===== src/rtl/neureka_accumulator_ctrl.sv =====
// Accumulator sequencer: K partial-sum beats per tile, T tiles per job, then drain.
// Optional stall counter enabled by defining NEUREKA_ACC_CTRL_PERF_EN.
package neureka_package;
  parameter int unsigned NEUREKA_TP_OUT = 32;
endpackage

module neureka_accumulator_ctrl #(
  parameter int unsigned NADD   = neureka_package::NEUREKA_TP_OUT,
  parameter int unsigned ITER_W = 16,
  parameter int unsigned TILE_W = 16
) (
  input  logic              clk_i,
  input  logic              rst_ni,
  input  logic              test_mode_i,
  input  logic              clear_i,
  input  logic              start_i,
  input  logic [ITER_W-1:0] nb_kin_iter_i,
  input  logic [TILE_W-1:0] nb_tiles_i,
  input  logic [NADD-1:0]   lane_mask_i,
  neureka_acc_ctrl_if.master acc_if,
  output logic              busy_o,
  output logic              done_o,
  output logic [ITER_W-1:0] iter_cnt_o,
  output logic [TILE_W-1:0] tile_cnt_o,
  output logic [31:0]       stall_cnt_o,
  output logic [1:0]        state_o
);

  typedef enum logic [1:0] {IDLE, ACCUM, DRAIN, DONE} state_e;

  state_e            state_q, state_d;
  logic [ITER_W-1:0] iter_q, iter_d, kin_q, kin_d;
  logic [TILE_W-1:0] tile_q, tile_d, tiles_q, tiles_d;
  logic [NADD-1:0]   mask_q, mask_d;

  logic            psum_ready, out_valid, acc_we, busy, done, start_acc;
  logic [NADD-1:0] bypass, enable;

  logic unused_test_mode;
  assign unused_test_mode = test_mode_i;

  always_comb begin
    state_d    = state_q;
    iter_d     = iter_q;
    tile_d     = tile_q;
    kin_d      = kin_q;
    tiles_d    = tiles_q;
    mask_d     = mask_q;
    psum_ready = 1'b0;
    out_valid  = 1'b0;
    acc_we     = 1'b0;
    bypass     = '0;
    enable     = '0;
    busy       = 1'b0;
    done       = 1'b0;
    start_acc  = 1'b0;
    case (state_q)
      IDLE: begin
        if (start_i) begin
          kin_d     = nb_kin_iter_i;
          tiles_d   = nb_tiles_i;
          mask_d    = lane_mask_i;
          iter_d    = '0;
          tile_d    = '0;
          start_acc = 1'b1;
          state_d   = ACCUM;
        end
      end
      ACCUM: begin
        psum_ready = 1'b1;
        busy       = 1'b1;
        if (acc_if.psum_valid) begin
          acc_we = 1'b1;
          // First beat of a tile overwrites the accumulator; later beats add.
          if (iter_q == '0) bypass = mask_q;
          else              enable = mask_q;
          if (iter_q == kin_q) begin
            iter_d  = '0;
            state_d = DRAIN;
          end else begin
            iter_d = iter_q + ITER_W'(1);
          end
        end
      end
      DRAIN: begin
        out_valid = 1'b1;
        busy      = 1'b1;
        if (acc_if.out_ready) begin
          if (tile_q == tiles_q) begin
            state_d = DONE;
          end else begin
            tile_d  = tile_q + TILE_W'(1);
            state_d = ACCUM;
          end
        end
      end
      DONE: begin
        busy    = 1'b1;
        done    = 1'b1;
        state_d = IDLE;
      end
      default: state_d = IDLE;
    endcase
    // Clear wins over start and any handshake in the same cycle.
    if (clear_i) begin
      state_d = IDLE;
      iter_d  = '0;
      tile_d  = '0;
      kin_d   = '0;
      tiles_d = '0;
      mask_d  = '0;
    end
  end

  always_ff @(posedge clk_i or negedge rst_ni) begin
    if (!rst_ni) begin
      state_q <= IDLE;
      iter_q  <= '0;
      tile_q  <= '0;
      kin_q   <= '0;
      tiles_q <= '0;
      mask_q  <= '0;
    end else begin
      state_q <= state_d;
      iter_q  <= iter_d;
      tile_q  <= tile_d;
      kin_q   <= kin_d;
      tiles_q <= tiles_d;
      mask_q  <= mask_d;
    end
  end

`ifdef NEUREKA_ACC_CTRL_PERF_EN
  logic [31:0] stall_q, stall_d;

  always_comb begin
    stall_d = stall_q;
    if (start_acc) begin
      stall_d = '0;
    end else if (((state_q == ACCUM) && !acc_if.psum_valid) ||
                 ((state_q == DRAIN) && !acc_if.out_ready)) begin
      if (stall_q != 32'hFFFF_FFFF) stall_d = stall_q + 32'd1;
    end
    if (clear_i) stall_d = '0;
  end

  always_ff @(posedge clk_i or negedge rst_ni) begin
    if (!rst_ni) stall_q <= '0;
    else         stall_q <= stall_d;
  end

  assign stall_cnt_o = stall_q;
`else
  logic unused_start_acc;
  assign unused_start_acc = start_acc;
  assign stall_cnt_o      = '0;
`endif

  assign acc_if.psum_ready = psum_ready;
  assign acc_if.out_valid  = out_valid;
  assign acc_if.acc_we     = acc_we;
  assign acc_if.bypass     = bypass;
  assign acc_if.enable     = enable;
  assign busy_o            = busy;
  assign done_o            = done;
  assign iter_cnt_o        = iter_q;
  assign tile_cnt_o        = tile_q;
  assign state_o           = state_q;

endmodule


===== src/rtl/neureka_acc_ctrl_if.sv =====
// Handshake and adder-strobe bundle between the accumulator sequencer and its
// neighbours. master = sequencer side, slave = producer/consumer/datapath side.
interface neureka_acc_ctrl_if #(
  parameter int unsigned NADD = 4
);
  // valid/ready: a transfer happens in any cycle where both are high at the
  // rising clock edge; valid, once raised by the sender, is never withdrawn
  // by this block before the matching ready.
  logic            psum_valid;
  logic            psum_ready;
  logic [NADD-1:0] bypass;
  logic [NADD-1:0] enable;
  logic            acc_we;
  logic            out_valid;
  logic            out_ready;

  modport master (
    input  psum_valid, out_ready,
    output psum_ready, bypass, enable, acc_we, out_valid
  );

  modport slave (
    output psum_valid, out_ready,
    input  psum_ready, bypass, enable, acc_we, out_valid
  );
endinterface


===== src/flat_wrapper.sv =====
// flat-port wrapper written by rule: the top's interface ports become plain ports
module neureka_accumulator_ctrl_flat 
#(
  parameter int unsigned NADD   = neureka_package::NEUREKA_TP_OUT,
  parameter int unsigned ITER_W = 16,
  parameter int unsigned TILE_W = 16
)
  (clk_i, rst_ni, test_mode_i, clear_i, start_i, nb_kin_iter_i, nb_tiles_i, lane_mask_i, busy_o, done_o, iter_cnt_o, tile_cnt_o, stall_cnt_o, state_o, acc_if_psum_valid, acc_if_out_ready, acc_if_psum_ready, acc_if_bypass, acc_if_enable, acc_if_acc_we, acc_if_out_valid);
  neureka_acc_ctrl_if #(.NADD(NADD)) acc_if_i ();
  input  logic clk_i;
  input  logic rst_ni;
  input  logic test_mode_i;
  input  logic clear_i;
  input  logic start_i;
  input  logic [ITER_W-1:0] nb_kin_iter_i;
  input  logic [TILE_W-1:0] nb_tiles_i;
  input  logic [NADD-1:0] lane_mask_i;
  output logic busy_o;
  output logic done_o;
  output logic [ITER_W-1:0] iter_cnt_o;
  output logic [TILE_W-1:0] tile_cnt_o;
  output logic [31:0] stall_cnt_o;
  output logic [1:0] state_o;
  input wire logic [$bits(acc_if_i.psum_valid)-1:0] acc_if_psum_valid;
  input wire logic [$bits(acc_if_i.out_ready)-1:0] acc_if_out_ready;
  output wire logic [$bits(acc_if_i.psum_ready)-1:0] acc_if_psum_ready;
  output wire logic [$bits(acc_if_i.bypass)-1:0] acc_if_bypass;
  output wire logic [$bits(acc_if_i.enable)-1:0] acc_if_enable;
  output wire logic [$bits(acc_if_i.acc_we)-1:0] acc_if_acc_we;
  output wire logic [$bits(acc_if_i.out_valid)-1:0] acc_if_out_valid;
  assign acc_if_i.psum_valid = acc_if_psum_valid;
  assign acc_if_i.out_ready = acc_if_out_ready;
  assign acc_if_psum_ready = acc_if_i.psum_ready;
  assign acc_if_bypass = acc_if_i.bypass;
  assign acc_if_enable = acc_if_i.enable;
  assign acc_if_acc_we = acc_if_i.acc_we;
  assign acc_if_out_valid = acc_if_i.out_valid;
  neureka_accumulator_ctrl #(.NADD(NADD), .ITER_W(ITER_W), .TILE_W(TILE_W)) u_core (.clk_i(clk_i), .rst_ni(rst_ni), .test_mode_i(test_mode_i), .clear_i(clear_i), .start_i(start_i), .nb_kin_iter_i(nb_kin_iter_i), .nb_tiles_i(nb_tiles_i), .lane_mask_i(lane_mask_i), .acc_if(acc_if_i), .busy_o(busy_o), .done_o(done_o), .iter_cnt_o(iter_cnt_o), .tile_cnt_o(tile_cnt_o), .stall_cnt_o(stall_cnt_o), .state_o(state_o));
endmodule

===== config.mk =====
export PLATFORM = asap7
export DESIGN_NAME = neureka_accumulator_ctrl_flat
export DESIGN_NICKNAME = d
export VERILOG_FILES = /design/src/rtl/neureka_accumulator_ctrl.sv /design/src/rtl/neureka_acc_ctrl_if.sv /design/src/flat_wrapper.sv
export SDC_FILE = /design/constraint.sdc
export NUM_CORES = 1
export LEC_CHECK = 0
export BUFFER_PORTS_ARGS = -buffer_cell BUFx2_ASAP7_75t_R
export CORE_MARGIN = 2
export CORE_UTILIZATION = 30
export CORNER = BC
export DETAILED_ROUTE_END_ITERATION = 8
export GPL_ROUTABILITY_DRIVEN = 1
export PLACE_DENSITY = 0.56
export SLEW_MARGIN = 10
export SYNTH_ARGS = -nofsm -noshare
export SYNTH_HDL_FRONTEND = slang
export SYNTH_SLANG_ARGS = --single-unit

===== constraint.sdc =====
# times in ps, capacitances in fF
create_clock -name clk_i -period 220 [get_ports clk_i]
set_input_delay 0 -clock clk_i [delete_from_list [all_inputs] [get_ports clk_i]]
set_output_delay 0 -clock clk_i [all_outputs]
set_load 0.5 [all_outputs]

==> impl_summary.log, run 1 <==
INFO  metric run_status = finished, violations left
INFO  metric violations_in_the_final_reports = setup timing
INFO  metric die_h = 20.90 um
INFO  metric port-buffer-count = 172
INFO  metric reg2reg_depth = 8
INFO  metric rsz_0062_raised_after_global_routing = true
INFO  metric cp_slowest_stage_delay = between 40 and 50 ps
INFO  metric wl_per_cell = ~2.1 um
INFO  metric syn_inst = between 600 and 700
INFO  metric maxSlewHeadroom = a little under 70%
INFO  metric diodes = 0
INFO  metric critical_path.top_delay_family = simple AND/OR/NAND/NOR gates
INFO  metric startpoint_kind_of_the_worst_setup_timing_path = flip-flop
INFO  metric dieWidth = approximately 21 um
INFO  metric tightestPinTransition = between 100 and 150 ps
INFO  metric clockRootBuffer = BUFx4
INFO  metric final_core_utilization = between 40% and 50%
INFO  metric flip_flop_and_latch_count_after_synthesis = a little under 100
INFO  metric placement_rows = 61
INFO  metric clk-insertion-delay-late = between 50 and 60 ps
INFO  metric remaining_drc_errors = 0
INFO  metric setup_violations = 81
INFO  metric nFillCells = between 1500 and 2000
INFO  metric num_vias = between 8000 and 9000
INFO  metric drtPass1Iterations = 4
INFO  metric synth_cell_types = 36
INFO  metric worst_ep_arrival_time = 244 ps
INFO  metric worstHoldPathType = in -> reg
INFO  metric dp_hpwl = just under 2000 um
INFO  metric max_cap_violations = 0
INFO  metric clock_power_share = 28.1%
INFO  metric power_leakage = approximately 75 nW
INFO  metric tritoncts_num_sinks = between 90 and 100
INFO  metric power_switching_share = about a third
INFO  metric routabilityCongestion = 0.5596
INFO  metric holdWs = about 2.4 ps
INFO  metric critical_path.cell_chain = AND4x1, AND5x1, AND3x4, OR3x2, BUFx3, NOR2x1, BUFx2
INFO  metric placed_cell_area = about 110 um^2
INFO  metric synth_warnings = 1
INFO  metric numCtsBuffers = 9
INFO  metric cts_max_level = 3
INFO  metric max_freq = ~4 GHz
INFO  metric max-clock-path-buffers = 2
INFO  metric fin_max_slew_vios = 0
INFO  metric final_design_area_no_fill = 128.8 um^2
INFO  metric power_switching = roughly 0.55 mW
INFO  metric instance_count_along_the_most_critical_hold_path = 6
INFO  metric finalWirelength = ~2800 um
INFO  metric floorplan.die_area = about 440 um^2
INFO  metric viasPerCell = 6.151
INFO  metric power.sequential.fraction = around a third
INFO  metric setup_ws = -23.97 ps
INFO  metric crit_buf_inv = 2
INFO  metric synthesis.area_per_instance = 0.1277 um^2
INFO  metric critical_path_required = roughly 220 ps
INFO  metric worst_setup_path_end_kind = primary output
INFO  metric p_int = 1.028 mW
INFO  metric slowest_stage = DFFASRHQNx1
INFO  metric setup_tns = -1435 ps
INFO  metric grt_use_total = under 10%
INFO  metric initial_core_util = 30.97%
INFO  metric io-pin-count = just over 200
INFO  metric finalHoldViolCount = 0
INFO  metric finalWorstPathRequiredPeriod = between 200 and 250 ps
INFO  metric path_length_in_cells_of_the_critical_path = 7
INFO  metric comb_power_share = ~38%
INFO  metric max_clock_skew = 5.762 ps
INFO  metric antenna_violating_nets_post_route = 0
INFO  metric core_area = around 280 um^2
INFO  metric clk_transition_reported_paths = 22 ps
INFO  metric pin_count_of_the_biggest_net_entering_global_routing = 45
INFO  metric worst-path-max-fanout = 6
INFO  metric drtIter0Drc = 200
INFO  metric fin_crit_sh = 110.9%
INFO  metric vdd_ir_drop_max = roughly 3.3 mV
INFO  metric power-per-cell-area = 12270 nW/um^2
INFO  metric synthesis.area = around 86 um^2
INFO  metric tritoncts = built
INFO  metric yosysSeqAreaShare = 43.36%
INFO  metric post_route_cells_drive_above_1_share = 47.87%
INFO  metric timing.setup.critical_path_class = reg -> out
INFO  metric vias_in_the_first_global_route = roughly 7400
INFO  metric wire_length_of_the_first_global_routing_pass = 4149 um
INFO  metric dpl_worst_slack = around 2.8 ps
INFO  metric grt_remaining_overflow = 0
INFO  metric area.growth.synth_to_final = 50.32%
INFO  metric fin_nets = ~1300
[kinds of logic after synthesis]
family	synth area share, %
AO/OA/AOI/OAI	14.09
XOR/XNOR	5.803
buffers and inverters	12.17
flip-flops	43.36
other	0.1021
AND/OR/NAND/NOR	24.47
[power groups by stage]
stage | clock network (mW) | registers (mW) | logic, mW
final | 0.444 | 0.537 | 0.598
after global routing | 0.470 | 0.541 | 0.626
after CTS | 0.452 | 0.538 | 0.565
after detailed placement | 0 | 0.551 | 0.424
after global placement | 0 | 0.551 | 0.424
after floorplan | 0 | 0.542 | 0.325
[layout make-up]
cell class              instances  area [um^2]  share of cell area, %
multi-input cells             389        39.10                  30.36
flip-flops and latches         98        37.15                  28.85
repair buffers                459        36.63                  28.44
tie cells                     130        5.686                  4.415
inverters                     107        4.709                  3.657
well taps                     122        3.558                  2.762
clock buffers                  13        1.735                  1.347
clock inverters                 3       0.2187                 0.1698
[what timing repair did]
item	CTS	global route
gates resized for setup	75	18
setup buffers	4	6
endpoints found under the setup margin	77	95
endpoints found under the hold margin	97	4
hold buffers	213	4
gates cloned	5	3
pin swaps	11	14
[final timing paths]
path | start | end | slack [ps]
setup / recovery | u_core.iter_cnt_o[7] | acc_if_enable[28] | -24
max in group asynchronous | rst_ni | u_core.iter_cnt_o[8] | 173
hold / removal | acc_if_out_ready | u_core.state_o[1] | 2
hold reg to reg | u_core.tile_cnt_o[13] | u_core.tile_cnt_o[13] | 49
setup reg to reg | u_core.iter_cnt_o[9] | u_core.iter_cnt_o[0] | -8
min in group asynchronous | rst_ni | u_core.tiles_q[9] | 3
[cell usage in the layout, fill, tap and decap left out, types with 4 or more instances in the layout]
cell type,instances
DFFASRHQNx1,98
BUFx6f,14
XNOR2x2,5
OR2x2,6
OR3x1,15
AO221x1,4
BUFx3,108
AND2x2,13
OA21x2,19
TIELOx1,32
NAND2x1,10
XOR2x2,26
AND2x4,6
NOR2x1,29
INVx1,105
TIEHIx1,98
OR4x1,14
AND4x1,5
OAI21x1,7
AO21x1,83
BUFx4,9
NOR2x2,10
BUFx2,334
AND3x1,112
[Yosys cell counts]
master	count	share of area [%]
AO22x1	1	0.15
AO21x1	83	8.5
INVx1	106	5.4
AO221x1	4	0.68
OAI22x1	2	0.34
OR4x1	14	1.7
AO21x2	2	0.24
OR5x1	3	0.41
OR3x1	16	1.6
AND5x1	2	0.27
OR3x4	2	0.31
AND2x2	17	1.7
OR3x2	1	0.12
TIEHIx1	1	0.051
NAND2x1	10	1.0
BUFx6f	2	0.34
NOR2x1	39	4.0
AND4x1	5	0.60
BUFx2	71	6.0
AND2x4	1	0.17
OR2x4	1	0.14
XNOR2x2	5	0.94
OA21x2	19	2.3
OAI21x1	7	0.95
OR2x2	6	0.61
INVx2	1	0.068
TIELOx1	1	0.051
BUFx3	3	0.31
XOR2x2	26	4.9
AND3x1	113	12
OR4x2	2	0.27
AOI22x1	1	0.17
AOI21x1	1	0.14
OA211x2	2	0.27
AO32x1	3	0.41
DFFASRHQNx1	98	43
[metrics by stage]
stage / power [mW] / instances
floorplan: 0.8662 / 799
global placement: 0.9754 / 1070
detailed placement: 0.9751 / 1070
CTS: 1.555 / 1308
global route: 1.637 / 1321
finish: 1.580 / 1321
[worst reg2reg max path, stage by stage, from the launching register on]
cell	delay (ps)
DFFASRHQNx1	45
BUFx3	17
XOR2x2	18
OR4x1	24
OR5x1	28
OR4x1	27
AO21x2	28
BUFx6f	21
AND2x2	16
[sequential cells by signal, summed over array words and instances, names as in the netlist]
signal	flops
u_core.mask_q	32
u_core.iter_cnt_o	16
u_core.kin_q	16
u_core.tile_cnt_o	16
u_core.tiles_q	16
u_core.state_o	2
[metal layers]
layer	wire length, um	global-route usage, %	part of all wire, %	vias to the layer above
M1	-	-	-	3082
M2	1112	17.73	40	4362
M3	1257	14.02	45	580
M4	326	2.579	12	99
M5	114	2.186	4.1	2
M6	0	0	0	0
M7	0	0	0	-
No activity file was read; power rests on OpenSTA's default activity.
==> run 2: changes to the inputs <==
--- a/config.mk
+++ b/config.mk
@@ -6,12 +6,13 @@
 export NUM_CORES = 1
 export LEC_CHECK = 0
 export BUFFER_PORTS_ARGS = -buffer_cell BUFx2_ASAP7_75t_R
+export CORE_ASPECT_RATIO = 1.4
 export CORE_MARGIN = 2
-export CORE_UTILIZATION = 30
+export CORE_UTILIZATION = 48
 export CORNER = BC
 export DETAILED_ROUTE_END_ITERATION = 8
 export GPL_ROUTABILITY_DRIVEN = 1
-export PLACE_DENSITY = 0.56
+export PLACE_DENSITY = 0.81
 export SLEW_MARGIN = 10
 export SYNTH_ARGS = -nofsm -noshare
 export SYNTH_HDL_FRONTEND = slang
==> run 2 against run 1 <==
The flow still finishes with violations (setup timing). Critical path type unchanged. Worst setup slack better by 0.058 ps. Fmax about the same. Utilization grew 26 points. Critical path depth unchanged. Clock power decreased by 7.4%. Global-route usage is 3.3 points higher. First-iteration DRC count up 12%. Die area decreased by 31%. Non-clock buffer count is 20 lower. Largest cell class unchanged. Count of clock-buffer cells in the layout decreased by 2. Critical endpoint is now acc_if_enable[27].
==> impl_summary.log, run 2 (synthesis gave the netlist of run 1 again) <==
INFO  metric placement_rows = between 50 and 60
INFO  metric fin_nets = ~1200
INFO  metric power-per-cell-area = ~12000 nW/um^2
INFO  metric clockRootBuffer = BUFx4
INFO  metric max_freq = approximately 4 GHz
INFO  metric remaining_drc_errors = 0
INFO  metric dp_hpwl = between 1500 and 2000 um
INFO  metric worst_setup_path_end_kind = primary output
INFO  metric setup_ws = -23.91 ps
INFO  metric vdd_ir_drop_max = 5.664 mV
INFO  metric crit-reg2reg-launch = u_core.iter_cnt_o[13]
INFO  metric drtIter0Drc = around 220
INFO  metric maxSlewHeadroom = about two thirds
INFO  metric worst-path-max-fanout = 10
INFO  metric startpoint_kind_of_the_worst_setup_timing_path = flip-flop
INFO  metric area.growth.synth_to_final = 47.11%
INFO  metric grt_remaining_overflow = 0
INFO  metric dieWidth = approximately 15 um
INFO  metric wire_length_of_the_first_global_routing_pass = approximately 4100 um
INFO  metric finalWorstPathRequiredPeriod = approximately 240 ps
INFO  metric max_cap_violations = 0
INFO  metric finalHoldViolCount = 0
INFO  metric fin_crit_sh = 110.9%
INFO  metric viasPerCell = 6.410
INFO  metric final_core_utilization = ~73%
INFO  metric core_area = between 150 and 200 um^2
INFO  metric port-buffer-count = around 170
INFO  metric post_route_cells_drive_above_1_share = between 40% and 50%
INFO  metric tritoncts_num_sinks = 98
INFO  metric run_status = finished, violations left
INFO  metric clk-insertion-delay-late = 51 ps
INFO  metric num_vias = around 8300
INFO  metric die_h = about 20 um
INFO  metric initial_core_util = 49.56%
INFO  metric worst_ep_arrival_time = 244 ps
INFO  metric worstHoldPathType = in -> async
INFO  metric critical_path_required = ~220 ps
INFO  metric max-clock-path-buffers = 2
INFO  metric power_leakage = roughly 72 nW
INFO  metric tightestPinTransition = about 110 ps
INFO  metric startpoint = u_core.iter_cnt_o[7]
INFO  metric max_clock_skew = just under 6 ps
INFO  metric mostFrequentLayoutCells = BUFx2, AND3x1, INVx1
INFO  metric timing.setup.critical_path_class = reg -> out
INFO  metric drtPass1Iterations = 4
INFO  metric wl_per_cell = 2.152 um
INFO  metric vias_in_the_first_global_route = 7717
INFO  metric clk_transition_reported_paths = roughly 24 ps
INFO  metric finalWirelength = about 2800 um
INFO  metric diodes = 0
INFO  metric routabilityCongestion = 0.5756
INFO  metric setup_tns = -1404 ps
INFO  metric rsz_0062_raised_after_global_routing = true
INFO  metric layout.cells.most_common = BUFx2
INFO  metric antenna_violating_nets_post_route = 0
INFO  metric floorplan.die_area = 302.9 um^2
INFO  metric regMostFlops = u_core.mask_q
INFO  metric pin_count_of_the_biggest_net_entering_global_routing = between 60 and 70
INFO  metric io-pin-count = around 210
INFO  metric fin_max_slew_vios = 0
INFO  metric grt_use_total = between 10% and 20%
INFO  metric tritoncts = built
INFO  metric numCtsBuffers = 9
INFO  metric violations_in_the_final_reports = setup timing
INFO  metric cts_max_level = 3
INFO  metric number_of_flip_flops_in_the_largest_register = 32
INFO  metric setup_violations = 87
-- run 2: cell types whose count changed in the layout (fill, tap and decap cells not counted), sizes merged --
cell	previous run	this run
BUF	472	450
INV	110	111
-- run 2: per-stage QoR --
stage / cell area, um^2 / power (mW) / setup WS (ps) / hold slack, ps / instances
floorplan: 91.33 / 0.8662 / -4.424 / -16.90 / 799
global placement: 105.9 / 0.9600 / 2.118 / 19.76 / 1056
detailed placement: 105.9 / 0.9641 / -0.1092 / 18.93 / 1056
CTS: 125.1 / 1.510 / -20.24 / 2.777 / 1286
global route: 126.0 / 1.572 / -30.36 / 2.300 / 1292
finish: 126.0 / 1.533 / -23.91 / 3.632 / 1292
-- run 2: area by class of cell --
cell class / instances / area [um^2]
timing repair buffer: 439 / 34.99
clock inverter: 4 / 0.3791
clock buffer: 11 / 1.385
sequential: 98 / 37.15
fill: 822 / 46.83
inverter: 107 / 4.695
multi-input combinational: 389 / 38.42
tap: 114 / 3.324
tie: 130 / 5.686
-- run 2: critical path, cell delays in order, from the launching register on --
cell	delay (ps)
DFFASRHQNx1	48
AND4x1	23
AND5x1	32
AND3x4	22
OR3x2	20
BUFx6f	19
NOR2x1	10
BUFx3	14
-- run 2: repair_timing --
item / in CTS / in global routing
setup endpoints to repair: 73 / 93
setup buffers: 8 / 4
hold buffers: 203 / 0
endpoints found under the hold margin: 93 / 0
gates cloned: 4 / 2
pin swaps: 3 / 17
resized for setup: 61 / 7
-- run 2: path summary, 6_finish.rpt --
| kind | slack (ps) | to | cells after the start |
|---|---|---|---|
| max | -24 | acc_if_enable[27] | 7 |
| min | 4 | u_core.mask_q[7] | 5 |
| max reg2reg | -7 | u_core.iter_cnt_o[6] | 8 |
| min reg2reg | 48 | u_core.tile_cnt_o[13] | 1 |
| max in group asynchronous | 172 | u_core.tile_cnt_o[3] | 5 |
| min in group clk_i | 4 | u_core.state_o[1] | 6 |
-- run 2: power breakdown --
| part | switching [mW] | internal, mW | total [mW] | leakage, nW |
|---|---|---|---|---|
| Combinational | 0.273 | 0.311 | 0.584 | 60.6 |
| Sequential | 0.0396 | 0.498 | 0.538 | 10.4 |
| Clock | 0.238 | 0.173 | 0.411 | 1.44 |
| Total | 0.551 | 0.982 | 1.53 | 72.4 |
-- run 2: routing by layer --
metal | track usage (%) | vias up | routed length (um)
M6 | 0 | 0 | 0
M1 | - | 3041 | -
M4 | 4.366 | 150 | 391
M3 | 24.19 | 791 | 1462
M7 | 0 | - | 0
M5 | 3.763 | 0 | 162
M2 | 19.92 | 4300 | 764
==> run 3: changes to the inputs <==
--- a/config.mk
+++ b/config.mk
@@ -12,7 +12,7 @@
 export CORNER = BC
 export DETAILED_ROUTE_END_ITERATION = 8
 export GPL_ROUTABILITY_DRIVEN = 1
-export PLACE_DENSITY = 0.81
+export PLACE_DENSITY = 0.79
 export SLEW_MARGIN = 10
 export SYNTH_ARGS = -nofsm -noshare
 export SYNTH_HDL_FRONTEND = slang
==> run 3 against run 2 <==
The flow still finishes with violations (setup timing). Non-clock buffer count grew 8. Worst hold slack is essentially flat. Die area did not move. Design area grew 1.2%. Critical path depth unchanged. Critical path type unchanged.
==> impl_summary.log, run 3 (synthesis gave the netlist of run 1 again) <==
INFO  metric run_status = finished, violations left
INFO  metric violations_in_the_final_reports = setup timing
INFO  metric m3_wirelength = about 1400 um
INFO  metric fin_nets = 1254
INFO  metric instance_count_along_the_most_critical_hold_path = 6
INFO  metric numCtsBuffers = 9
INFO  metric regMostFlops = u_core.mask_q
INFO  metric fin_crit_sh = 111.9%
INFO  metric wl_m4 = between 400 and 500 um
INFO  metric placement_rows = 57
INFO  metric placed_cell_area = approximately 110 um^2
INFO  metric nFillCells = 792
INFO  metric floorplan.die_area = roughly 300 um^2
INFO  metric wire_length_of_the_first_global_routing_pass = about 4200 um
INFO  metric mostFrequentLayoutCells = BUFx2, AND3x1, INVx1
INFO  metric finalWorstPathRequiredPeriod = ~250 ps
INFO  metric wl_per_cell = roughly 2.2 um
INFO  metric reg2reg_depth = 8
INFO  metric area.growth.synth_to_final = 48.81%
INFO  metric final_design_area_no_fill = around 130 um^2
INFO  metric initial_core_util = between 40% and 50%
INFO  metric timing.setup.critical_path_class = reg -> out
INFO  metric power-per-cell-area = 12590 nW/um^2
INFO  metric fin_max_slew_vios = 0
INFO  metric vdd_ir_drop_max = about 7.0 mV
INFO  metric post_layout_nonfiller_instances = ~1300
INFO  metric max_clock_skew = roughly 3.5 ps
INFO  metric diodes = 0
INFO  metric worst-path-max-fanout = 11
INFO  metric final_core_utilization = about three quarters
INFO  metric number_of_flip_flops_in_the_largest_register = 32
INFO  metric worst-r2r-setup-slack = -3 ps
INFO  metric port-buffer-count = 172
INFO  metric power_leakage = around 74 nW
INFO  metric maxSlewHeadroom = between 40% and 50%
INFO  metric detail_route.wirelength.m2 = around 760 um
INFO  metric holdWs = approximately 3.6 ps
INFO  metric seqCellArea = about 37 um^2
INFO  metric antenna_violating_nets_post_route = 0
INFO  metric grt_remaining_overflow = 0
INFO  metric dp_hpwl = about 1800 um
INFO  metric critical_path_required = 220 ps
INFO  metric remaining_drc_errors = 0
INFO  metric core_area = roughly 170 um^2
INFO  metric die_h = between 15 and 20 um
INFO  metric worst_setup_path_end_kind = primary output
INFO  metric dpl_worst_slack = between 1 and 1.5 ps
INFO  metric startpoint_kind_of_the_worst_setup_timing_path = flip-flop
INFO  metric clk-insertion-delay-late = 51 ps
INFO  metric layout.cells.most_common = BUFx2
INFO  metric io-pin-count = a little over 200
INFO  metric viasPerCell = between 6 and 7
INFO  metric vias_in_the_first_global_route = between 7000 and 8000
INFO  metric finalHoldViolCount = 0
INFO  metric multi_input_comb_area = slightly below 40 um^2
INFO  metric rsz_0062_raised_after_global_routing = true
INFO  metric drtIter0Drc = around 220
INFO  metric cts_max_level = 3
INFO  metric tritoncts = built
INFO  metric post_route_cells_drive_above_1_share = roughly 47%
INFO  metric place_inst = between 1000 and 1500
INFO  metric routabilityCongestion = approximately 0.56
INFO  metric setup_violations = between 70 and 80
INFO  metric num_vias = around 8400
INFO  metric tightestPinTransition = between 150 and 200 ps
INFO  metric clk_transition_reported_paths = 22 ps
INFO  metric worst_ep_arrival_time = roughly 250 ps
INFO  metric drtPass1Iterations = 4
INFO  metric max_cap_violations = 0
INFO  metric worstHoldPathType = in -> reg
INFO  metric finalWirelength = around 2800 um
INFO  metric max_freq = around 4 GHz
INFO  metric tritoncts_num_sinks = 98
INFO  metric grt_use_total = between 10% and 20%
INFO  metric max-clock-path-buffers = 2
INFO  metric clockRootBuffer = BUFx4
INFO  metric setup_ws = -26.17 ps
INFO  metric pin_count_of_the_biggest_net_entering_global_routing = 66
INFO  metric dieWidth = 15.29 um
==> run 3: per-layer routing <==
layer	up-vias	part of all wire, %	track usage [%]
M2	4399	27	20.38
M7	-	0.11	0.1122
M6	2	0.071	0.08203
M5	2	6.3	4.057
M3	795	51	24.06
M1	3062	-	-
M4	152	15	4.642
==> run 3: worst paths after layout <==
kind	startpoint	to
worst max-delay path	u_core.iter_cnt_o[14]	acc_if_enable[6]
worst min-delay path	lane_mask_i[19]	u_core.mask_q[19]
worst max register to register	u_core.iter_cnt_o[9]	u_core.iter_cnt_o[14]
worst min register to register	u_core.tile_cnt_o[13]	u_core.tile_cnt_o[13]
max in group asynchronous	rst_ni	u_core.mask_q[20]
min in group asynchronous	rst_ni	u_core.mask_q[11]
==> run 3: stage by stage <==
step	TNS (ps)	total power [mW]
CTS	-1343	1.567
detailed placement	0	0.9580
finish	-1456	1.605
global placement	0	0.9556
global route	-1938	1.645
floorplan	-7.664	0.8662
==> run 3: what timing repair did <==
| item | 4_1_cts | 5_1_grt |
|---|---|---|
| hold endpoints to repair | 98 | 0 |
| pin swaps | 5 | 24 |
| endpoints found under the setup margin | 74 | 94 |
| hold buffers | 206 | 0 |
| cloned | 6 | 2 |
| resized for setup | 36 | 31 |
| setup buffers | 7 | 12 |
==> run 3: power breakdown <==
group | leakage, nW | switching (mW) | internal [mW]
registers | 10.4 | 0.0420 | 0.498
clock network | 1.79 | 0.233 | 0.236
logic | 61.5 | 0.277 | 0.320
total | 73.7 | 0.552 | 1.05
==> run 3: cell type report <==
cell class | instances | area share [%]
Multi-Input combinational cell | 390 | 30.52
Sequential cell | 98 | 29.14
Timing Repair Buffer | 447 | 27.92
Tie cell | 130 | 4.460
Inverter | 107 | 3.683
Tap cell | 114 | 2.607
Clock buffer | 14 | 1.544
Clock inverter | 2 | 0.1258
==> run 3: critical path: stages (launching register included) <==
cell and delay [ps]:
DFFASRHQNx1 48, AND4x1 23, AND5x1 32, AND3x4 22, OR3x2 22, BUFx6f 22
NOR2x1 10, BUFx3 14
